This design was run with a modified .lib file in place of the original IHP SG13G2 PDK's. Gate delays, capacitances and power were changed (see the excerpt below), so these are not the results of the original IHP SG13G2. The PDK's .lef, .gds and wire RC files are unchanged.

### src/rtl/uart_tx_ctrl.sv
// UART transmit sequencer: pops bytes from the TX FIFO and serialises them onto txd.
// Optional parity stage is compiled in when UART_TX_PARITY_EN is defined.
module uart_tx_ctrl #(
    parameter int DIV_W = 16,
    parameter int CNT_W = 16
) (
    input  logic             clk,
    input  logic             rstn,
    input  logic             tx_en,
    input  logic [DIV_W-1:0] cfg_div,
    input  logic             cfg_stop2,
`ifdef UART_TX_PARITY_EN
    input  logic             cfg_par_en,
    input  logic             cfg_par_odd,
`endif
    input  logic             fifo_empty,
    input  logic [7:0]       fifo_data,
    output logic             fifo_pop,
    output logic             txd,
    output logic             busy,
    output logic             tx_done,
    output logic [CNT_W-1:0] frame_cnt
);

    localparam logic [DIV_W-1:0] DIV_ONE = DIV_W'(1);
    localparam logic [CNT_W-1:0] CNT_ONE = CNT_W'(1);

    typedef enum logic [2:0] {
        S_IDLE,
        S_START,
        S_DATA,
`ifdef UART_TX_PARITY_EN
        S_PARITY,
`endif
        S_STOP
    } state_t;

    state_t           state_q, state_d;
    logic [DIV_W-1:0] baud_cnt_q, baud_cnt_d;
    logic [DIV_W-1:0] div_q;
    logic [2:0]       bit_idx_q, bit_idx_d;
    logic             stop_idx_q, stop_idx_d;
    logic [7:0]       shift_q, shift_d;
    logic             stop2_q;
    logic             txd_q, txd_d;
    logic             done_q, done_d;
    logic [CNT_W-1:0] frame_cnt_q, frame_cnt_d;
    logic             tick;
`ifdef UART_TX_PARITY_EN
    logic             par_en_q;
    logic             par_bit_q;
`endif

    // Shadowed divisor keeps the bit period fixed for the whole frame.
    assign tick = (baud_cnt_q == div_q - DIV_ONE);

    // Pop is qualified with rstn so nothing is consumed while reset is held.
    assign fifo_pop = rstn && (state_q == S_IDLE) && tx_en && !fifo_empty;

    // NOTE: every always_comb output gets a default first, so no path infers a latch.
    always_comb begin
        state_d     = state_q;
        baud_cnt_d  = '0;
        bit_idx_d   = bit_idx_q;
        stop_idx_d  = stop_idx_q;
        shift_d     = shift_q;
        done_d      = 1'b0;
        frame_cnt_d = frame_cnt_q;
        txd_d       = 1'b1;

        if (state_q != S_IDLE) begin
            baud_cnt_d = tick ? '0 : baud_cnt_q + DIV_ONE;
        end

        case (state_q)
            S_IDLE: begin
                if (fifo_pop) begin
                    state_d    = S_START;
                    shift_d    = fifo_data;
                    bit_idx_d  = '0;
                    stop_idx_d = 1'b0;
                end
            end
            S_START: begin
                if (tick) state_d = S_DATA;
            end
            S_DATA: begin
                if (tick) begin
                    shift_d = {1'b0, shift_q[7:1]};
                    if (bit_idx_q == 3'd7) begin
`ifdef UART_TX_PARITY_EN
                        state_d = par_en_q ? S_PARITY : S_STOP;
`else
                        state_d = S_STOP;
`endif
                    end else begin
                        bit_idx_d = bit_idx_q + 3'd1;
                    end
                end
            end
`ifdef UART_TX_PARITY_EN
            S_PARITY: begin
                if (tick) state_d = S_STOP;
            end
`endif
            S_STOP: begin
                if (tick) begin
                    if (stop2_q && !stop_idx_q) begin
                        stop_idx_d = 1'b1;
                    end else begin
                        state_d     = S_IDLE;
                        done_d      = 1'b1;
                        frame_cnt_d = frame_cnt_q + CNT_ONE;
                    end
                end
            end
            default: state_d = S_IDLE;
        endcase

        // txd is registered from the next state so it lines up with state_q.
        case (state_d)
            S_START:  txd_d = 1'b0;
            S_DATA:   txd_d = shift_d[0];
`ifdef UART_TX_PARITY_EN
            S_PARITY: txd_d = par_bit_q;
`endif
            default:  txd_d = 1'b1;
        endcase
    end

    // NOTE: sequential state uses non-blocking assignments only.
    always_ff @(posedge clk or negedge rstn) begin
        if (!rstn) begin
            state_q     <= S_IDLE;
            baud_cnt_q  <= '0;
            bit_idx_q   <= '0;
            stop_idx_q  <= 1'b0;
            shift_q     <= '0;
            div_q       <= DIV_ONE;
            stop2_q     <= 1'b0;
            txd_q       <= 1'b1;
            done_q      <= 1'b0;
            frame_cnt_q <= '0;
`ifdef UART_TX_PARITY_EN
            par_en_q    <= 1'b0;
            par_bit_q   <= 1'b0;
`endif
        end else begin
            state_q     <= state_d;
            baud_cnt_q  <= baud_cnt_d;
            bit_idx_q   <= bit_idx_d;
            stop_idx_q  <= stop_idx_d;
            shift_q     <= shift_d;
            txd_q       <= txd_d;
            done_q      <= done_d;
            frame_cnt_q <= frame_cnt_d;
            if (fifo_pop) begin
                div_q   <= (cfg_div == '0) ? DIV_ONE : cfg_div;
                stop2_q <= cfg_stop2;
`ifdef UART_TX_PARITY_EN
                par_en_q  <= cfg_par_en;
                par_bit_q <= (^fifo_data) ^ cfg_par_odd;
`endif
            end
        end
    end

    assign txd       = txd_q;
    assign busy      = (state_q != S_IDLE);
    assign tx_done   = done_q;
    assign frame_cnt = frame_cnt_q;

endmodule

### config.mk
export PLATFORM = ihp-sg13g2
export DESIGN_NAME = uart_tx_ctrl
export DESIGN_NICKNAME = d
export VERILOG_FILES = /design/src/rtl/uart_tx_ctrl.sv
export SDC_FILE = /design/constraint.sdc
export NUM_CORES = 1
export LEC_CHECK = 0
export BUFFER_PORTS_ARGS = -buffer_cell sg13g2_buf_2
export CORE_MARGIN = 24
export CORE_UTILIZATION = 48
export CTS_CLUSTER_SIZE = 5
export DETAILED_ROUTE_END_ITERATION = 8
export GPL_TIMING_DRIVEN = 0
export LIB_FILES = /design/modified/sg13g2_stdcell_typ_1p20V_25C.lib
export PLACE_DENSITY_LB_ADDON = 0.15
export SLEW_MARGIN = 0
export SYNTH_ARGS = -nofsm -noshare
export SYNTH_HDL_FRONTEND = slang
export SYNTH_SLANG_ARGS = --single-unit
### constraint.sdc
create_clock -name clk -period 2.4 [get_ports clk]
set_input_delay 0.48 -clock clk [delete_from_list [all_inputs] [get_ports clk]]
set_output_delay 0.48 -clock clk [all_outputs]
set_load 0.05 [all_outputs]
### ihp-sg13g2_excerpts/config.mk
# Excerpt of ihp-sg13g2/config.mk
# A value set with ?= is a default, which the design's own settings replace.
export DONT_USE_CELLS += \
sg13g2_lgcp_1 \
sg13g2_sighold \
sg13g2_slgcp_1 \
sg13g2_dfrbp_2
export IO_PLACER_V ?= Metal2
export IO_PLACER_H ?= Metal3
export CORE_MARGIN ?= 17.5
export PLACE_DENSITY ?= 0.65
export MIN_ROUTING_LAYER    ?= Metal2
export MAX_ROUTING_LAYER    ?= Metal5
### ihp-sg13g2_excerpts/tech.lef
# Excerpt of ihp-sg13g2/lef/sg13g2_tech.lef
LAYER Metal2
  TYPE ROUTING ;
  DIRECTION VERTICAL ;
  PITCH 0.48 ;
  WIDTH 0.20 ;
END Metal2
LAYER Metal3
  TYPE ROUTING ;
  DIRECTION HORIZONTAL ;
  PITCH 0.42 ;
  WIDTH 0.20 ;
END Metal3
LAYER Metal4
  TYPE ROUTING ;
  DIRECTION VERTICAL ;
  PITCH 0.48 ;
  WIDTH 0.20 ;
END Metal4
LAYER Metal5
  TYPE ROUTING ;
  DIRECTION HORIZONTAL ;
  PITCH 0.42 ;
  WIDTH 0.20 ;
END Metal5
# Excerpt of ihp-sg13g2/lef/sg13g2_stdcell.lef
SITE CoreSite
  CLASS CORE ;
  SIZE 0.48 BY 3.78 ;
END CoreSite
### ihp-sg13g2_excerpts/setRC.tcl
# Excerpt of ihp-sg13g2/setRC.tcl
# kohm/um and pF/um, for estimates until the routed wires are extracted.
set_layer_rc -layer Metal2 -resistance 2.53519E-03 -capacitance 1.69121E-04
set_layer_rc -layer Metal3 -resistance 1.54329E-03 -capacitance 1.82832E-04
set_layer_rc -layer Metal4 -resistance 6.31424E-04 -capacitance 1.66454E-04
set_layer_rc -layer Metal5 -resistance 6.84051E-04 -capacitance 8.57431E-05
set_wire_rc -signal -resistance 2.07259E-03 -capacitance 1.73072E-04
set_wire_rc -clock -resistance 2.48603E-03 -capacitance 1.44812E-04
### ihp-sg13g2_excerpts/modified/cells.lib
/* Modified .lib (not the original IHP SG13G2 values) */
/* Excerpt of the modified library that the flow read. Cells: for some kinds of gate, the type with
   the most instances after synthesis of the first run. Some cells of the worst setup path after
   layout of the first run are included. Delay tables are given for some arcs of that path, cut to
   the rows and columns near its slews and loads. Of an arc's conditions, only those that set its
   delay on the path are kept. The other tables are samples, cut to their first index points.
   Everything else is left out. */
/* /design/modified/sg13g2_stdcell_typ_1p20V_25C.lib (modified) */
library (sg13g2_stdcell_typ_1p20V_25C) {
  delay_model : table_lookup;
  capacitive_load_unit (1,pf);
  leakage_power_unit : "1pW";
  time_unit : "1ns";
  voltage_unit : "1V";
  input_threshold_pct_fall : 50;
  input_threshold_pct_rise : 50;
  nom_voltage : 1.2;
  output_threshold_pct_fall : 50;
  output_threshold_pct_rise : 50;
  slew_lower_threshold_pct_fall : 20;
  slew_lower_threshold_pct_rise : 20;
  slew_upper_threshold_pct_fall : 80;
  slew_upper_threshold_pct_rise : 80;
  power_lut_template (POWER_7x7ds1) {
    variable_1 : input_transition_time;
    variable_2 : total_output_net_capacitance;
  }
  lu_table_template (TIMING_DELAY_7x7ds1) {
    variable_1 : input_net_transition;
    variable_2 : total_output_net_capacitance;
  }
  power_lut_template (passive_POWER_7x1ds1) {
    variable_1 : input_transition_time;
  }
  cell (sg13g2_a21o_1) {
    area : 12.7008;
    cell_leakage_power : 112.39;
    pin (X) {
      direction : "output";
      function : "((A1*A2)+B1)";
      max_capacitance : 0.3;
      timing () {
        related_pin : "B1";
        timing_sense : positive_unate;
        timing_type : combinational;
        when : "(A1 * !A2)";
        cell_fall (TIMING_DELAY_7x7ds1) {
          index_1 ("0.0186, 0.0966");
          index_2 ("0.001, 0.0234");
          values ( \
            "0.103661, 0.177966", \
            "0.140932, 0.215665" \
          );
        }
      }
    }
    pin (A1) {
      direction : "input";
      capacitance : 0.00252735;
      rise_capacitance : 0.00252028;
      fall_capacitance : 0.00253443;
    }
    pin (A2) {
      direction : "input";
      capacitance : 0.00261083;
      rise_capacitance : 0.00265179;
      fall_capacitance : 0.00256985;
    }
    pin (B1) {
      direction : "input";
      capacitance : 0.00244742;
      rise_capacitance : 0.00250724;
      fall_capacitance : 0.0023876;
    }
  }
  cell (sg13g2_and2_1) {
    area : 9.072;
    cell_leakage_power : 97.7031;
    pin (X) {
      direction : "output";
      function : "(A*B)";
      max_capacitance : 0.3;
      timing () {
        related_pin : "A";
        timing_sense : positive_unate;
        timing_type : combinational;
        cell_rise (TIMING_DELAY_7x7ds1) {
          index_1 ("0.0186, 0.0966");
          index_2 ("0.001, 0.0234");
          values ( \
            "0.0735902, 0.149941", \
            "0.109321, 0.186752" \
          );
        }
      }
    }
    pin (A) {
      direction : "input";
      capacitance : 0.00251713;
      rise_capacitance : 0.00251893;
      fall_capacitance : 0.00251533;
    }
    pin (B) {
      direction : "input";
      capacitance : 0.00251076;
      rise_capacitance : 0.0025636;
      fall_capacitance : 0.00245791;
    }
  }
  cell (sg13g2_buf_1) {
    area : 7.2576;
    cell_leakage_power : 68.3965;
    pin (X) {
      direction : "output";
      function : "A";
      max_capacitance : 0.3;
    }
    pin (A) {
      direction : "input";
      capacitance : 0.00276134;
      rise_capacitance : 0.00279713;
      fall_capacitance : 0.00272554;
    }
  }
  cell (sg13g2_buf_4) {
    area : 14.5152;
    pin (X) {
      direction : "output";
      function : "A";
      max_capacitance : 1.2;
      timing () {
        related_pin : "A";
        timing_sense : positive_unate;
        timing_type : combinational;
        cell_fall (TIMING_DELAY_7x7ds1) {
          index_1 ("0.0966, 0.174");
          index_2 ("0.001, 0.0936");
          values ( \
            "0.122809, 0.203018", \
            "0.153166, 0.23594" \
          );
        }
      }
    }
    pin (A) {
      direction : "input";
      capacitance : 0.00451662;
      rise_capacitance : 0.00470822;
      fall_capacitance : 0.00432503;
    }
  }
  cell (sg13g2_dfrbpq_1) {
    area : 48.9888;
    cell_leakage_power : 234.837;
    pin (Q) {
      direction : "output";
      function : "IQ";
      max_capacitance : 0.3;
    }
    pin (CLK) {
      direction : "input";
      capacitance : 0.00288047;
      rise_capacitance : 0.00308812;
      fall_capacitance : 0.0026382;
      internal_power () {
        rise_power (passive_POWER_7x1ds1) {
          index_1 ("0.0186, 0.0966, 0.174");
          values ( \
            "0.0113782, 0.0109803, 0.0110075" \
          );
        }
      }
    }
    pin (D) {
      direction : "input";
      capacitance : 0.0014764;
      rise_capacitance : 0.00146591;
      fall_capacitance : 0.00148691;
    }
    pin (RESET_B) {
      direction : "input";
      capacitance : 0.00529013;
      rise_capacitance : 0.00530045;
      fall_capacitance : 0.00528152;
    }
    ff (IQ,IQN) {
      clear : "RESET_B'";
      clocked_on : "CLK";
      next_state : "D";
    }
  }
  cell (sg13g2_dfrbpq_2) {
    area : 50.8032;
    pin (Q) {
      direction : "output";
      function : "IQ";
      max_capacitance : 0.6;
      timing () {
        related_pin : "CLK";
        timing_sense : non_unate;
        timing_type : rising_edge;
        cell_rise (TIMING_DELAY_7x7ds1) {
          index_1 ("0.0186, 0.0966");
          index_2 ("0.001, 0.0468");
          values ( \
            "0.200975, 0.287094", \
            "0.246034, 0.332142" \
          );
        }
      }
    }
    pin (CLK) {
      direction : "input";
      capacitance : 0.00289022;
      rise_capacitance : 0.00309823;
      fall_capacitance : 0.00264754;
    }
    pin (D) {
      direction : "input";
      capacitance : 0.00148021;
      rise_capacitance : 0.00146986;
      fall_capacitance : 0.00149057;
    }
    pin (RESET_B) {
      direction : "input";
      capacitance : 0.00533595;
      rise_capacitance : 0.00534672;
      fall_capacitance : 0.00532697;
    }
    ff (IQ,IQN) {
      clear : "RESET_B'";
      clocked_on : "CLK";
      next_state : "D";
    }
  }
  cell (sg13g2_inv_1) {
    area : 5.4432;
    cell_leakage_power : 48.5125;
    pin (Y) {
      direction : "output";
      function : "!(A)";
      max_capacitance : 0.3;
      timing () {
        related_pin : "A";
        timing_sense : negative_unate;
        timing_type : combinational;
        cell_rise (TIMING_DELAY_7x7ds1) {
          index_1 ("0.0186, 0.0966, 0.174");
          index_2 ("0.001, 0.0234, 0.039");
          values ( \
            "0.0234438, 0.0967825, 0.146076", \
            "0.0454101, 0.145212, 0.19647", \
            "0.0563836, 0.183574, 0.24081" \
          );
        }
      }
    }
    pin (A) {
      direction : "input";
      capacitance : 0.00286745;
      rise_capacitance : 0.0029192;
      fall_capacitance : 0.00281571;
    }
  }
  cell (sg13g2_mux2_1) {
    area : 18.144;
    cell_leakage_power : 91.1454;
    pin (X) {
      direction : "output";
      function : "(!S*A0)+(S*A1)";
      max_capacitance : 0.3;
      timing () {
        related_pin : "S";
        timing_sense : negative_unate;
        timing_type : combinational;
        when : "(A0 * !A1)";
        cell_fall (TIMING_DELAY_7x7ds1) {
          index_1 ("0.0186, 0.0966, 0.174");
          index_2 ("0.001, 0.0234");
          values ( \
            "0.102569, 0.151466", \
            "0.127274, 0.176118", \
            "0.143017, 0.191773" \
          );
        }
      }
      internal_power () {
        related_pin : "S";
        rise_power (POWER_7x7ds1) {
          index_1 ("0.0186, 0.0966, 0.174");
          index_2 ("0.001, 0.0234, 0.039");
          values ( \
            "0.010166, 0.0105923, 0.0106231", \
            "0.0100637, 0.0104683, 0.0105337", \
            "0.0100287, 0.0103541, 0.0104231" \
          );
        }
      }
    }
    pin (A0) {
      direction : "input";
      capacitance : 0.00289177;
      rise_capacitance : 0.00293593;
      fall_capacitance : 0.0028476;
    }
    pin (A1) {
      direction : "input";
      capacitance : 0.00299999;
      rise_capacitance : 0.00304398;
      fall_capacitance : 0.00295601;
    }
    pin (S) {
      direction : "input";
      capacitance : 0.00525232;
      rise_capacitance : 0.00530045;
      fall_capacitance : 0.00520419;
    }
  }
  cell (sg13g2_nand4_1) {
    area : 10.8864;
    cell_leakage_power : 58.606;
    pin (Y) {
      direction : "output";
      function : "!(A*B*C*D)";
      max_capacitance : 0.3;
      timing () {
        related_pin : "A";
        timing_sense : negative_unate;
        timing_type : combinational;
        cell_rise (TIMING_DELAY_7x7ds1) {
          index_1 ("0.0186, 0.0966, 0.174");
          index_2 ("0.001, 0.0234");
          values ( \
            "0.0253466, 0.0843997", \
            "0.0488485, 0.124618", \
            "0.0605166, 0.15669" \
          );
        }
      }
    }
    pin (A) {
      direction : "input";
      capacitance : 0.00356008;
      rise_capacitance : 0.00359906;
      fall_capacitance : 0.00352108;
    }
    pin (B) {
      direction : "input";
      capacitance : 0.00373282;
      rise_capacitance : 0.00385266;
      fall_capacitance : 0.00361298;
    }
    pin (C) {
      direction : "input";
      capacitance : 0.00375605;
      rise_capacitance : 0.00389164;
      fall_capacitance : 0.00362045;
    }
    pin (D) {
      direction : "input";
      capacitance : 0.00371918;
      rise_capacitance : 0.00387037;
      fall_capacitance : 0.003568;
    }
  }
  cell (sg13g2_nor2_1) {
    area : 7.2576;
    cell_leakage_power : 31.5109;
    pin (Y) {
      direction : "output";
      function : "!(A+B)";
      max_capacitance : 0.3;
    }
    pin (A) {
      direction : "input";
      capacitance : 0.00337515;
      rise_capacitance : 0.00334352;
      fall_capacitance : 0.00340679;
    }
    pin (B) {
      direction : "input";
      capacitance : 0.00324016;
      rise_capacitance : 0.00332197;
      fall_capacitance : 0.00315833;
    }
  }
  cell (sg13g2_nor4_2) {
    area : 21.7728;
    pin (Y) {
      direction : "output";
      function : "!(A+B+C+D)";
      max_capacitance : 0.6;
      timing () {
        related_pin : "C";
        timing_sense : negative_unate;
        timing_type : combinational;
        cell_rise (TIMING_DELAY_7x7ds1) {
          index_1 ("0.0186, 0.0966");
          index_2 ("0.001, 0.0468");
          values ( \
            "0.123511, 0.494783", \
            "0.155473, 0.530049" \
          );
        }
      }
    }
    pin (A) {
      direction : "input";
      capacitance : 0.00639236;
      rise_capacitance : 0.00631851;
      fall_capacitance : 0.00646619;
    }
    pin (B) {
      direction : "input";
      capacitance : 0.00634605;
      rise_capacitance : 0.00632679;
      fall_capacitance : 0.0063653;
    }
    pin (C) {
      direction : "input";
      capacitance : 0.00629599;
      rise_capacitance : 0.00632717;
      fall_capacitance : 0.00626481;
    }
    pin (D) {
      direction : "input";
      capacitance : 0.00614271;
      rise_capacitance : 0.00634773;
      fall_capacitance : 0.00593768;
    }
  }
  cell (sg13g2_o21ai_1) {
    area : 9.072;
    cell_leakage_power : 75.984;
    pin (Y) {
      direction : "output";
      function : "!((A1+A2)*B1)";
      max_capacitance : 0.3;
      timing () {
        related_pin : "A1";
        timing_sense : negative_unate;
        timing_type : combinational;
        cell_rise (TIMING_DELAY_7x7ds1) {
          index_1 ("0.0186, 0.0966");
          index_2 ("0.001, 0.0234, 0.039");
          values ( \
            "0.0554784, 0.18561, 0.274717", \
            "0.0791391, 0.212507, 0.301848" \
          );
        }
      }
    }
    pin (A1) {
      direction : "input";
      capacitance : 0.0032704;
      rise_capacitance : 0.00336025;
      fall_capacitance : 0.00318055;
    }
    pin (A2) {
      direction : "input";
      capacitance : 0.00324038;
      rise_capacitance : 0.00342171;
      fall_capacitance : 0.00305905;
    }
    pin (B1) {
      direction : "input";
      capacitance : 0.00311334;
      rise_capacitance : 0.00320063;
      fall_capacitance : 0.00302605;
    }
  }
  cell (sg13g2_or2_1) {
    area : 9.072;
    cell_leakage_power : 47.1069;
    pin (X) {
      direction : "output";
      function : "(A+B)";
      max_capacitance : 0.3;
    }
    pin (A) {
      direction : "input";
      capacitance : 0.00323406;
      rise_capacitance : 0.00322168;
      fall_capacitance : 0.00324643;
    }
    pin (B) {
      direction : "input";
      capacitance : 0.00300923;
      rise_capacitance : 0.00307714;
      fall_capacitance : 0.0029413;
    }
  }
  cell (sg13g2_or4_1) {
    area : 14.5152;
    pin (X) {
      direction : "output";
      function : "(A+B+C+D)";
      max_capacitance : 0.3;
      timing () {
        related_pin : "D";
        timing_sense : positive_unate;
        timing_type : combinational;
        cell_fall (TIMING_DELAY_7x7ds1) {
          index_1 ("0.174, 0.3294");
          index_2 ("0.001, 0.0234");
          values ( \
            "0.188643, 0.275243", \
            "0.226479, 0.314636" \
          );
        }
      }
    }
    pin (A) {
      direction : "input";
      capacitance : 0.00339008;
      rise_capacitance : 0.00340734;
      fall_capacitance : 0.00337283;
    }
    pin (B) {
      direction : "input";
      capacitance : 0.00327127;
      rise_capacitance : 0.00331725;
      fall_capacitance : 0.0032253;
    }
    pin (C) {
      direction : "input";
      capacitance : 0.00322835;
      rise_capacitance : 0.00329513;
      fall_capacitance : 0.00316158;
    }
    pin (D) {
      direction : "input";
      capacitance : 0.0031208;
      rise_capacitance : 0.00325741;
      fall_capacitance : 0.00298419;
    }
  }
  cell (sg13g2_xnor2_1) {
    area : 14.5152;
    cell_leakage_power : 75.9591;
    pin (Y) {
      direction : "output";
      function : "!(A^B)";
      max_capacitance : 0.3;
      timing () {
        related_pin : "A";
        timing_sense : non_unate;
        timing_type : combinational;
        cell_rise (TIMING_DELAY_7x7ds1) {
          index_1 ("0.0186, 0.0966");
          index_2 ("0.001, 0.0234, 0.039");
          values ( \
            "0.0402531, 0.137947, 0.204497", \
            "0.060634, 0.161751, 0.22857" \
          );
        }
      }
      internal_power () {
        related_pin : "B";
        rise_power (POWER_7x7ds1) {
          index_1 ("0.0186, 0.0966");
          index_2 ("0.001, 0.0234");
          values ( \
            "0.00859103, 0.00855533", \
            "0.00822687, 0.00839713" \
          );
        }
      }
    }
    pin (A) {
      direction : "input";
      capacitance : 0.00697102;
      rise_capacitance : 0.00701218;
      fall_capacitance : 0.00692986;
    }
    pin (B) {
      direction : "input";
      capacitance : 0.0063095;
      rise_capacitance : 0.00633592;
      fall_capacitance : 0.00628309;
    }
  }
}
(results with the modified .lib)
### Cells and area after synthesis of the first run, for the excerpt's cell types

Instances and area
* dfrbpq_1: count 65, area 3184.3 um^2
* xnor2_1: count 27, area 391.9 um^2
* mux2_1: count 26, area 471.7 um^2
* nor2_1: count 26, area 188.7 um^2
* nand4_1: count 18, area 196.0 um^2
* and2_1: count 17, area 154.2 um^2
* buf_1: count 13, area 94.3 um^2
* inv_1: count 13, area 70.8 um^2
* a21o_1: count 9, area 114.3 um^2
* o21ai_1: count 9, area 81.6 um^2
* or2_1: count 4, area 36.3 um^2
* or4_1: count 3, area 43.5 um^2
* nor4_2: count 1, area 21.8 um^2
* other types (16): count 106, area 1159.3 um^2
* all cells: count 337, area 6208.7 um^2

### Worst setup path after layout of the first run, arc by arc

With extracted wires. A load is pins plus wire; the timer also models wire resistance, so a delay can differ from the table's value at that load.

* kind: reg-to-reg
* clock arrival at the launching flip-flop: 0.4544 ns

Arc by arc
* dfrbpq_2: timing arc CLK -> Q, transitions rise -> rise, input wire delay 0.0000 ns, input transition 0.0446 ns, fanout 4, load capacitance 0.0149 pF, cell delay 0.2420 ns
* nor2b_2: timing arc B_N -> Y, transitions rise -> rise, input wire delay 0.0001 ns, input transition 0.0520 ns, fanout 2, load capacitance 0.0163 pF, cell delay 0.1891 ns
* buf_8: timing arc A -> X, transitions rise -> rise, input wire delay 0.0002 ns, input transition 0.1238 ns, fanout 5, load capacitance 0.0193 pF, cell delay 0.1348 ns
* buf_1: timing arc A -> X, transitions rise -> rise, input wire delay 0.0002 ns, input transition 0.0342 ns, fanout 2, load capacitance 0.0080 pF, cell delay 0.0944 ns
* nand4_1: timing arc A -> Y, transitions rise -> fall, input wire delay 0.0001 ns, input transition 0.0510 ns, fanout 4, load capacitance 0.0175 pF, cell delay 0.1875 ns
* or4_1: timing arc D -> X, transitions fall -> fall, input wire delay 0.0003 ns, input transition 0.2150 ns, fanout 1, load capacitance 0.0055 pF, cell delay 0.2160 ns
* nand4_1: timing arc A -> Y, transitions fall -> rise, input wire delay 0.0000 ns, input transition 0.0506 ns, fanout 1, load capacitance 0.0077 pF, cell delay 0.0547 ns
* nand4_1: timing arc A -> Y, transitions rise -> fall, input wire delay 0.0001 ns, input transition 0.0624 ns, fanout 1, load capacitance 0.0053 pF, cell delay 0.0995 ns
* buf_4: timing arc A -> X, transitions fall -> fall, input wire delay 0.0000 ns, input transition 0.0988 ns, fanout 2, load capacitance 0.0265 pF, cell delay 0.1455 ns
* buf_8: timing arc A -> X, transitions fall -> fall, input wire delay 0.0006 ns, input transition 0.0443 ns, fanout 4, load capacitance 0.0243 pF, cell delay 0.1026 ns
* nor4_2: timing arc C -> Y, transitions fall -> rise, input wire delay 0.0005 ns, input transition 0.0308 ns, fanout 2, load capacitance 0.0131 pF, cell delay 0.2269 ns
* buf_4: timing arc A -> X, transitions rise -> rise, input wire delay 0.0002 ns, input transition 0.2363 ns, fanout 8, load capacitance 0.0486 pF, cell delay 0.2476 ns
* mux2_1: timing arc S -> X, transitions rise -> fall, input wire delay 0.0002 ns, input transition 0.0857 ns, fanout 1, load capacitance 0.0076 pF, cell delay 0.1381 ns
* a21o_1: timing arc B1 -> X, transitions fall -> fall, input wire delay 0.0001 ns, input transition 0.0346 ns, fanout 1, load capacitance 0.0021 pF, cell delay 0.1150 ns

* arrival time: 2.6509 ns
* required time: 2.7220 ns
* path slack: 0.0712 ns

(results with the modified .lib)
==> metrics, run 1 <==
leading register cell type out of synthesis dfrbpq_1; pin count of the biggest net entering global routing 17; Min-Delay Path Depth 3; CTS tree built; utilization after layout 61.8%; Synth top area share 51.3%; worst reg2reg endpoint shift_q[5]; Avg WL per Cell 26.0 um; failing checks max-fanout violations; Final Hold Violating Endpoints 0; FF-to-FF path depth 13; reg2reg start div_q[0]; Slew @ Worst Pin 386 ps; chip height 162 um; wl on Metal2 6200 um; Congestion Overflow GR 0; Vias/cell 5.85; clk slew on worst S/H paths 50 ps; Slew HR 84.6%; R2R Setup Slk 70 ps; CTS Sinks 65; status finished with violations; Lkg Pwr 0.176 uW; global-route wire length before repair 18900 um; Yosys reg bits 65; multiplexer share of the synthesized area 7.60%; core box area 0.0124 sq mm; total of max-cap violations 0; vias in the first global route 2928; post-DP HPWL 9150 um; Top Ports 49; Power Total 3000 uW; tap cells 0; Iter 0 DRT Violations 177; cell area after synthesis 0.00621 sq mm; post-synthesis compound-gate area fraction 5.29%; Hold Path Origin fifo_data[6]; Metal4 wire len 278 um; CP Launch Type flop; DR vias 2716; Initial Utilization 50.0%; Power Density 392 mW/mm^2; max-slew violations 0; Crit. End Element flop; Yosys top cell by area dfrbpq_1; Die ar. 0.0262 sq mm; main combinational cell family by area after synthesis simple AND/OR/NAND/NOR gates; filler cell count 661; PortBufs 48; RSZ-0062 raised after global routing yes; gp weighted congestion 0.513; hold slack 209 ps; Cell variety after synth 29; diodes inserted 0; Tmin final 2330 ps; Worst Hold Class in -> reg; post-synthesis net count 366; Post-layout nets 480; Clock Path Buffers 2; critical path data arrival time 2650 ps; CTS buffer count 17; H-tree levels 4; simple-gate share of the synthesized area 23.3%; CP required 2720 ps; xor/xnor cell area share of the yosys netlist 9.82%; highest clock rate 429 MHz; clock skew 4.37 ps; share of cells above drive strength 1 22.4%; Final ANT Viol Nets 0; row count 29; TritonRoute pass-1 iters 4; initial antenna violation count 0; pins over their fanout limit 1; Clock Latency Late Sink 460 ps; Syn Area/Cell 18.4 sq um; CTS Hold Bufs 0; Worst VDD drop 4.84 mV; Total Routed Length 12000 um; Synth Instances 337; Final setup violation count 0; Die Wd 162 um; hold endpoint shift_q[6]; CP Max Fanout 8; Seq/Total Area, Yosys 51.3%; routed wl Metal3 5570 um; fin crit share 97.0%; synth top area cells dfrbpq_1 51%, mux2_1 7.6%, xnor2_1 6.3%, xor2_1 3.5%, nand4_1 3.2%; critical path class reg -> reg; Area Overhead vs Synth 23.5%; YS warnings 1; clk root buf buf_4; DRC 0; GR Util All Layers 6.46%
## sequential cells by signal (all words and copies together) (netlist names)
signal / count
bit_idx_q: 3
shift_q: 8
baud_cnt_q: 16
frame_cnt: 16
tx_done: 1
stop_idx_q: 1
stop2_q: 1
div_q: 16
state_q: 2
txd: 1
## cell usage in the layout, fill, tap and decap left out, types with 5 or more instances in the layout
master	instances
nand3b_1	8
dfrbpq_1	63
buf_8	21
nand3_1	14
inv_1	13
o21ai_1	9
buf_2	67
nand4_1	18
nor2_1	24
xnor2_1	27
nor3_1	7
xor2_1	15
mux2_1	26
and4_1	7
buf_1	46
and3_1	9
nor4_1	5
and2_1	17
nand2_1	16
buf_4	6
a21o_1	9
## routing by layer
metal   track usage [%]  share of wire, %
Metal4           0.0865               2.3
Metal3             10.7                46
Metal2             15.6                51
Metal5                0                 0
## worst max-delay path by stage
| stage | slack (ps) | startpoint | endpoint | depth (start not counted) |
|---|---|---|---|---|
| floorplan | 180 | div_q[0] | shift_q[2] | 8 |
| global placement | -910 | rstn | fifo_pop | 7 |
| detailed placement | -600 | div_q[0] | bit_idx_q[1] | 11 |
| CTS | -5 | div_q[0] | bit_idx_q[1] | 12 |
| global route | -80 | div_q[0] | shift_q[5] | 13 |
| finish | 70 | div_q[0] | shift_q[5] | 13 |
## cell families after synthesis
kind of cell	after synthesis
and+or+nand+nor	148
DFF	65
xor gates and xnor gates	42
AOI/OAI and AO/OA	30
muxes	26
buffers and inverters	26
## where the power goes
group          switching [uW]  total [uW]  internal (uW)
clock                     345        1480           1130
sequential                  0        1480           1480
combinational            24.4        51.6           27.3
## synthesized netlist by cell type (2+ instances only)
cell,number
nand4_1,18
nor4_1,5
xor2_1,15
nor3_1,9
a22oi_1,4
or3_1,2
nor2b_1,3
a21o_1,9
nand2b_1,4
mux2_1,26
nor2_1,26
a21oi_1,5
nand3_1,14
and4_1,7
nand3b_1,8
buf_1,13
xnor2_1,27
or2_1,4
and2_1,17
or4_1,3
dfrbpq_1,65
nand2_1,16
and3_1,9
o21ai_1,9
a221oi_1,3
inv_1,13
## stage by stage
step	cells	area, sq um	TNS (ps)	setup slack, ps
detailed placement	408	6810	-20810	-604
CTS	452	7520	-5.02	-5.02
finish	464	7670	0	71.2
global placement	385	6640	-17430	-907
floorplan	337	6210	0	178
global route	464	7670	-423	-80.9
## critical path, stage by stage (launching register included)
cell,delay [ps]
dfrbpq_2,240
nor2b_2,190
buf_8,130
buf_1,90
nand4_1,190
or4_1,220
nand4_1,50
nand4_1,100
buf_4,150
buf_8,100
nor4_2,230
buf_4,250
mux2_1,140
a21o_1,110
## what timing repair did
action,CTS,global route
setup endpoints to repair,41,32
gates cloned,0,0
setup buffers,14,12
resized for setup,20,13
pin swaps,7,5
## area by class of cell
class                      count  area, sq um  area share [%]
buffer                        13          112            1.47
clock buffer                  32          528            6.88
inverter                      13         70.8           0.923
multi-input combinational    246         2890            37.6
sequential                    65         3190            41.6
timing repair buffer          95          884            11.5
(Power assumes the default switching activity.)
==> inputs of run 2 (changes only) <==
CORE_ASPECT_RATIO = 1.75   (was default)
MAX_ROUTING_LAYER = Metal4   (was default)
(results with the modified .lib)
==> run 2 against run 1 <==
The flow still finishes with violations (max-fanout violations). First-iteration DRC count down 29%. Clock skew is 2.7 ps higher. Critical path depth down 2. Hold slack improved by 50 ps. Sequential share of layout area decreased by 1.8 points. Largest power group is now the clock network. Clock power increased by 68%. Sequential power barely moved. Die area increased by 1.6%. Non-clock buffer count shrank 6.
==> metrics, run 2 (synthesized netlist as in run 1, its figures left out) <==
most common cell after layout, fill and taps aside buf_2; chip height 198 um; Congestion Overflow GR 0; total of max-cap violations 0; final instance area 0.00801 sq mm; most frequent cells in the layout 70 x buf_2, 63 x dfrbpq_1, 37 x buf_1; Worst Hold Class in -> reg; tap cells 0; CTS buffer count 17; global-route wire length before repair 19600 um; diodes inserted 0; pin count of the biggest net entering global routing 17; CTS Sinks 65; CP Max Fanout 8; row count 39; gp weighted congestion 0.618; failing checks max-fanout violations; PortBufs 48; clk slew on worst S/H paths 40 ps; Die ar. 0.0266 sq mm; Setup WS post-layout 56.6 ps; CTS Hold Bufs 0; Avg WL per Cell 27.7 um; pins over their fanout limit 1; Post-layout nets 474; Die Wd 134 um; DR vias 2808; hold slack 259 ps; critical path data arrival time 2620 ps; TritonRoute pass-1 iters 4; Area Overhead vs Synth 29.0%; initial antenna violation count 0; clock skew 7.07 ps; Final Hold Violating Endpoints 0; core box area 0.0127 sq mm; Worst VDD drop 6.55 mV; Multi-input gate area 0.00288 sq mm; utilization after layout 63.2%; fin crit share 97.6%; placed cell area 0.00681 sq mm; Crit. End Element flop; critical path class reg -> reg; CP Launch Type flop; clk root buf buf_8; CTS tree built; Top Ports 49; Initial Utilization 49.0%; post-DP HPWL 9690 um; highest clock rate 427 MHz; Tmin final 2340 ps; max-slew violations 0; Power Total 4020 uW; Slew HR 84.6%; Power Density 502 mW/mm^2; status finished with violations; Final ANT Viol Nets 0; Lkg Pwr 0.183 uW; share of cells above drive strength 1 23.4%; filler cell count 637; H-tree levels 4; DRC 0; RSZ-0062 raised after global routing yes; Clock Path Buffers 2; GR Util All Layers 9.51%; Slew @ Worst Pin 385 ps; Vias/cell 6.13; CP required 2680 ps; Final setup violation count 0; vias in the first global route 2825; Clock Latency Late Sink 410 ps; Place WS -849 ps; Total Routed Length 12700 um; register area 0.00319 sq mm; Iter 0 DRT Violations 126
[run 2: changes by cell type in the layout (fill, tap and decap cells not counted), sizes merged]
| cell | before | now |
|---|---|---|
| buf | 140 | 134 |
[run 2: cell type report]
type,instances,share of cell area [%]
Timing Repair Buffer,89,10.6
Sequential cell,65,39.8
Multi-Input combinational cell,246,35.9
Inverter,13,0.906
Buffer,13,1.65
Clock buffer,32,11.1
[run 2: path summary, 6_finish.rpt]
kind                                from       endpoint  slack [ps]  cells after the start
max                             div_q[0]     shift_q[3]          60                     11
min                            cfg_stop2        stop2_q         260                      2
max reg2reg                     div_q[0]     shift_q[3]          60                     11
min reg2reg                frame_cnt[15]  frame_cnt[15]         320                      1
max in group asynchronous           rstn  baud_cnt_q[8]        1270                      3
min in group asynchronous           rstn        tx_done         400                      1
[run 2: where the power goes]
group / internal, uW / total, uW / switching (uW)
sequential: 1480 / 1480 / 0
clock: 2040 / 2490 / 454
combinational: 29.2 / 53.3 / 24.1
[run 2: routing by layer]
layer / vias to the layer above / wire [um] / GRT usage, %
Metal5: - / 0 / -
Metal3: 53 / 4740 / 8.74
Metal2: 1280 / 7760 / 20.0
Metal4: 0 / 184 / 0
Metal1: 1475 / - / -
[run 2: worst max-delay path, stage by stage (launching register included)]
cell and delay [ps]:
dfrbpq_2 240, nor2b_2 190, buf_8 140, nand4_1 150, or3_1 170, a221oi_1 210
nand4_1 210, buf_2 180, nor4_2 200, buf_4 250, mux2_1 130, a21o_1 120
[run 2: what timing repair did]
item | CTS | global route
gates resized for setup | 24 | 15
pin swaps | 4 | 7
gates cloned | 0 | 0
endpoints found under the setup margin | 41 | 38
setup buffers | 11 | 10
[run 2: metrics by stage]
step                instances  setup TNS, ps
floorplan                 337              0
global placement          385         -17640
detailed placement        408         -20180
CTS                       449              0
global route              458           -718
finish                    458              0
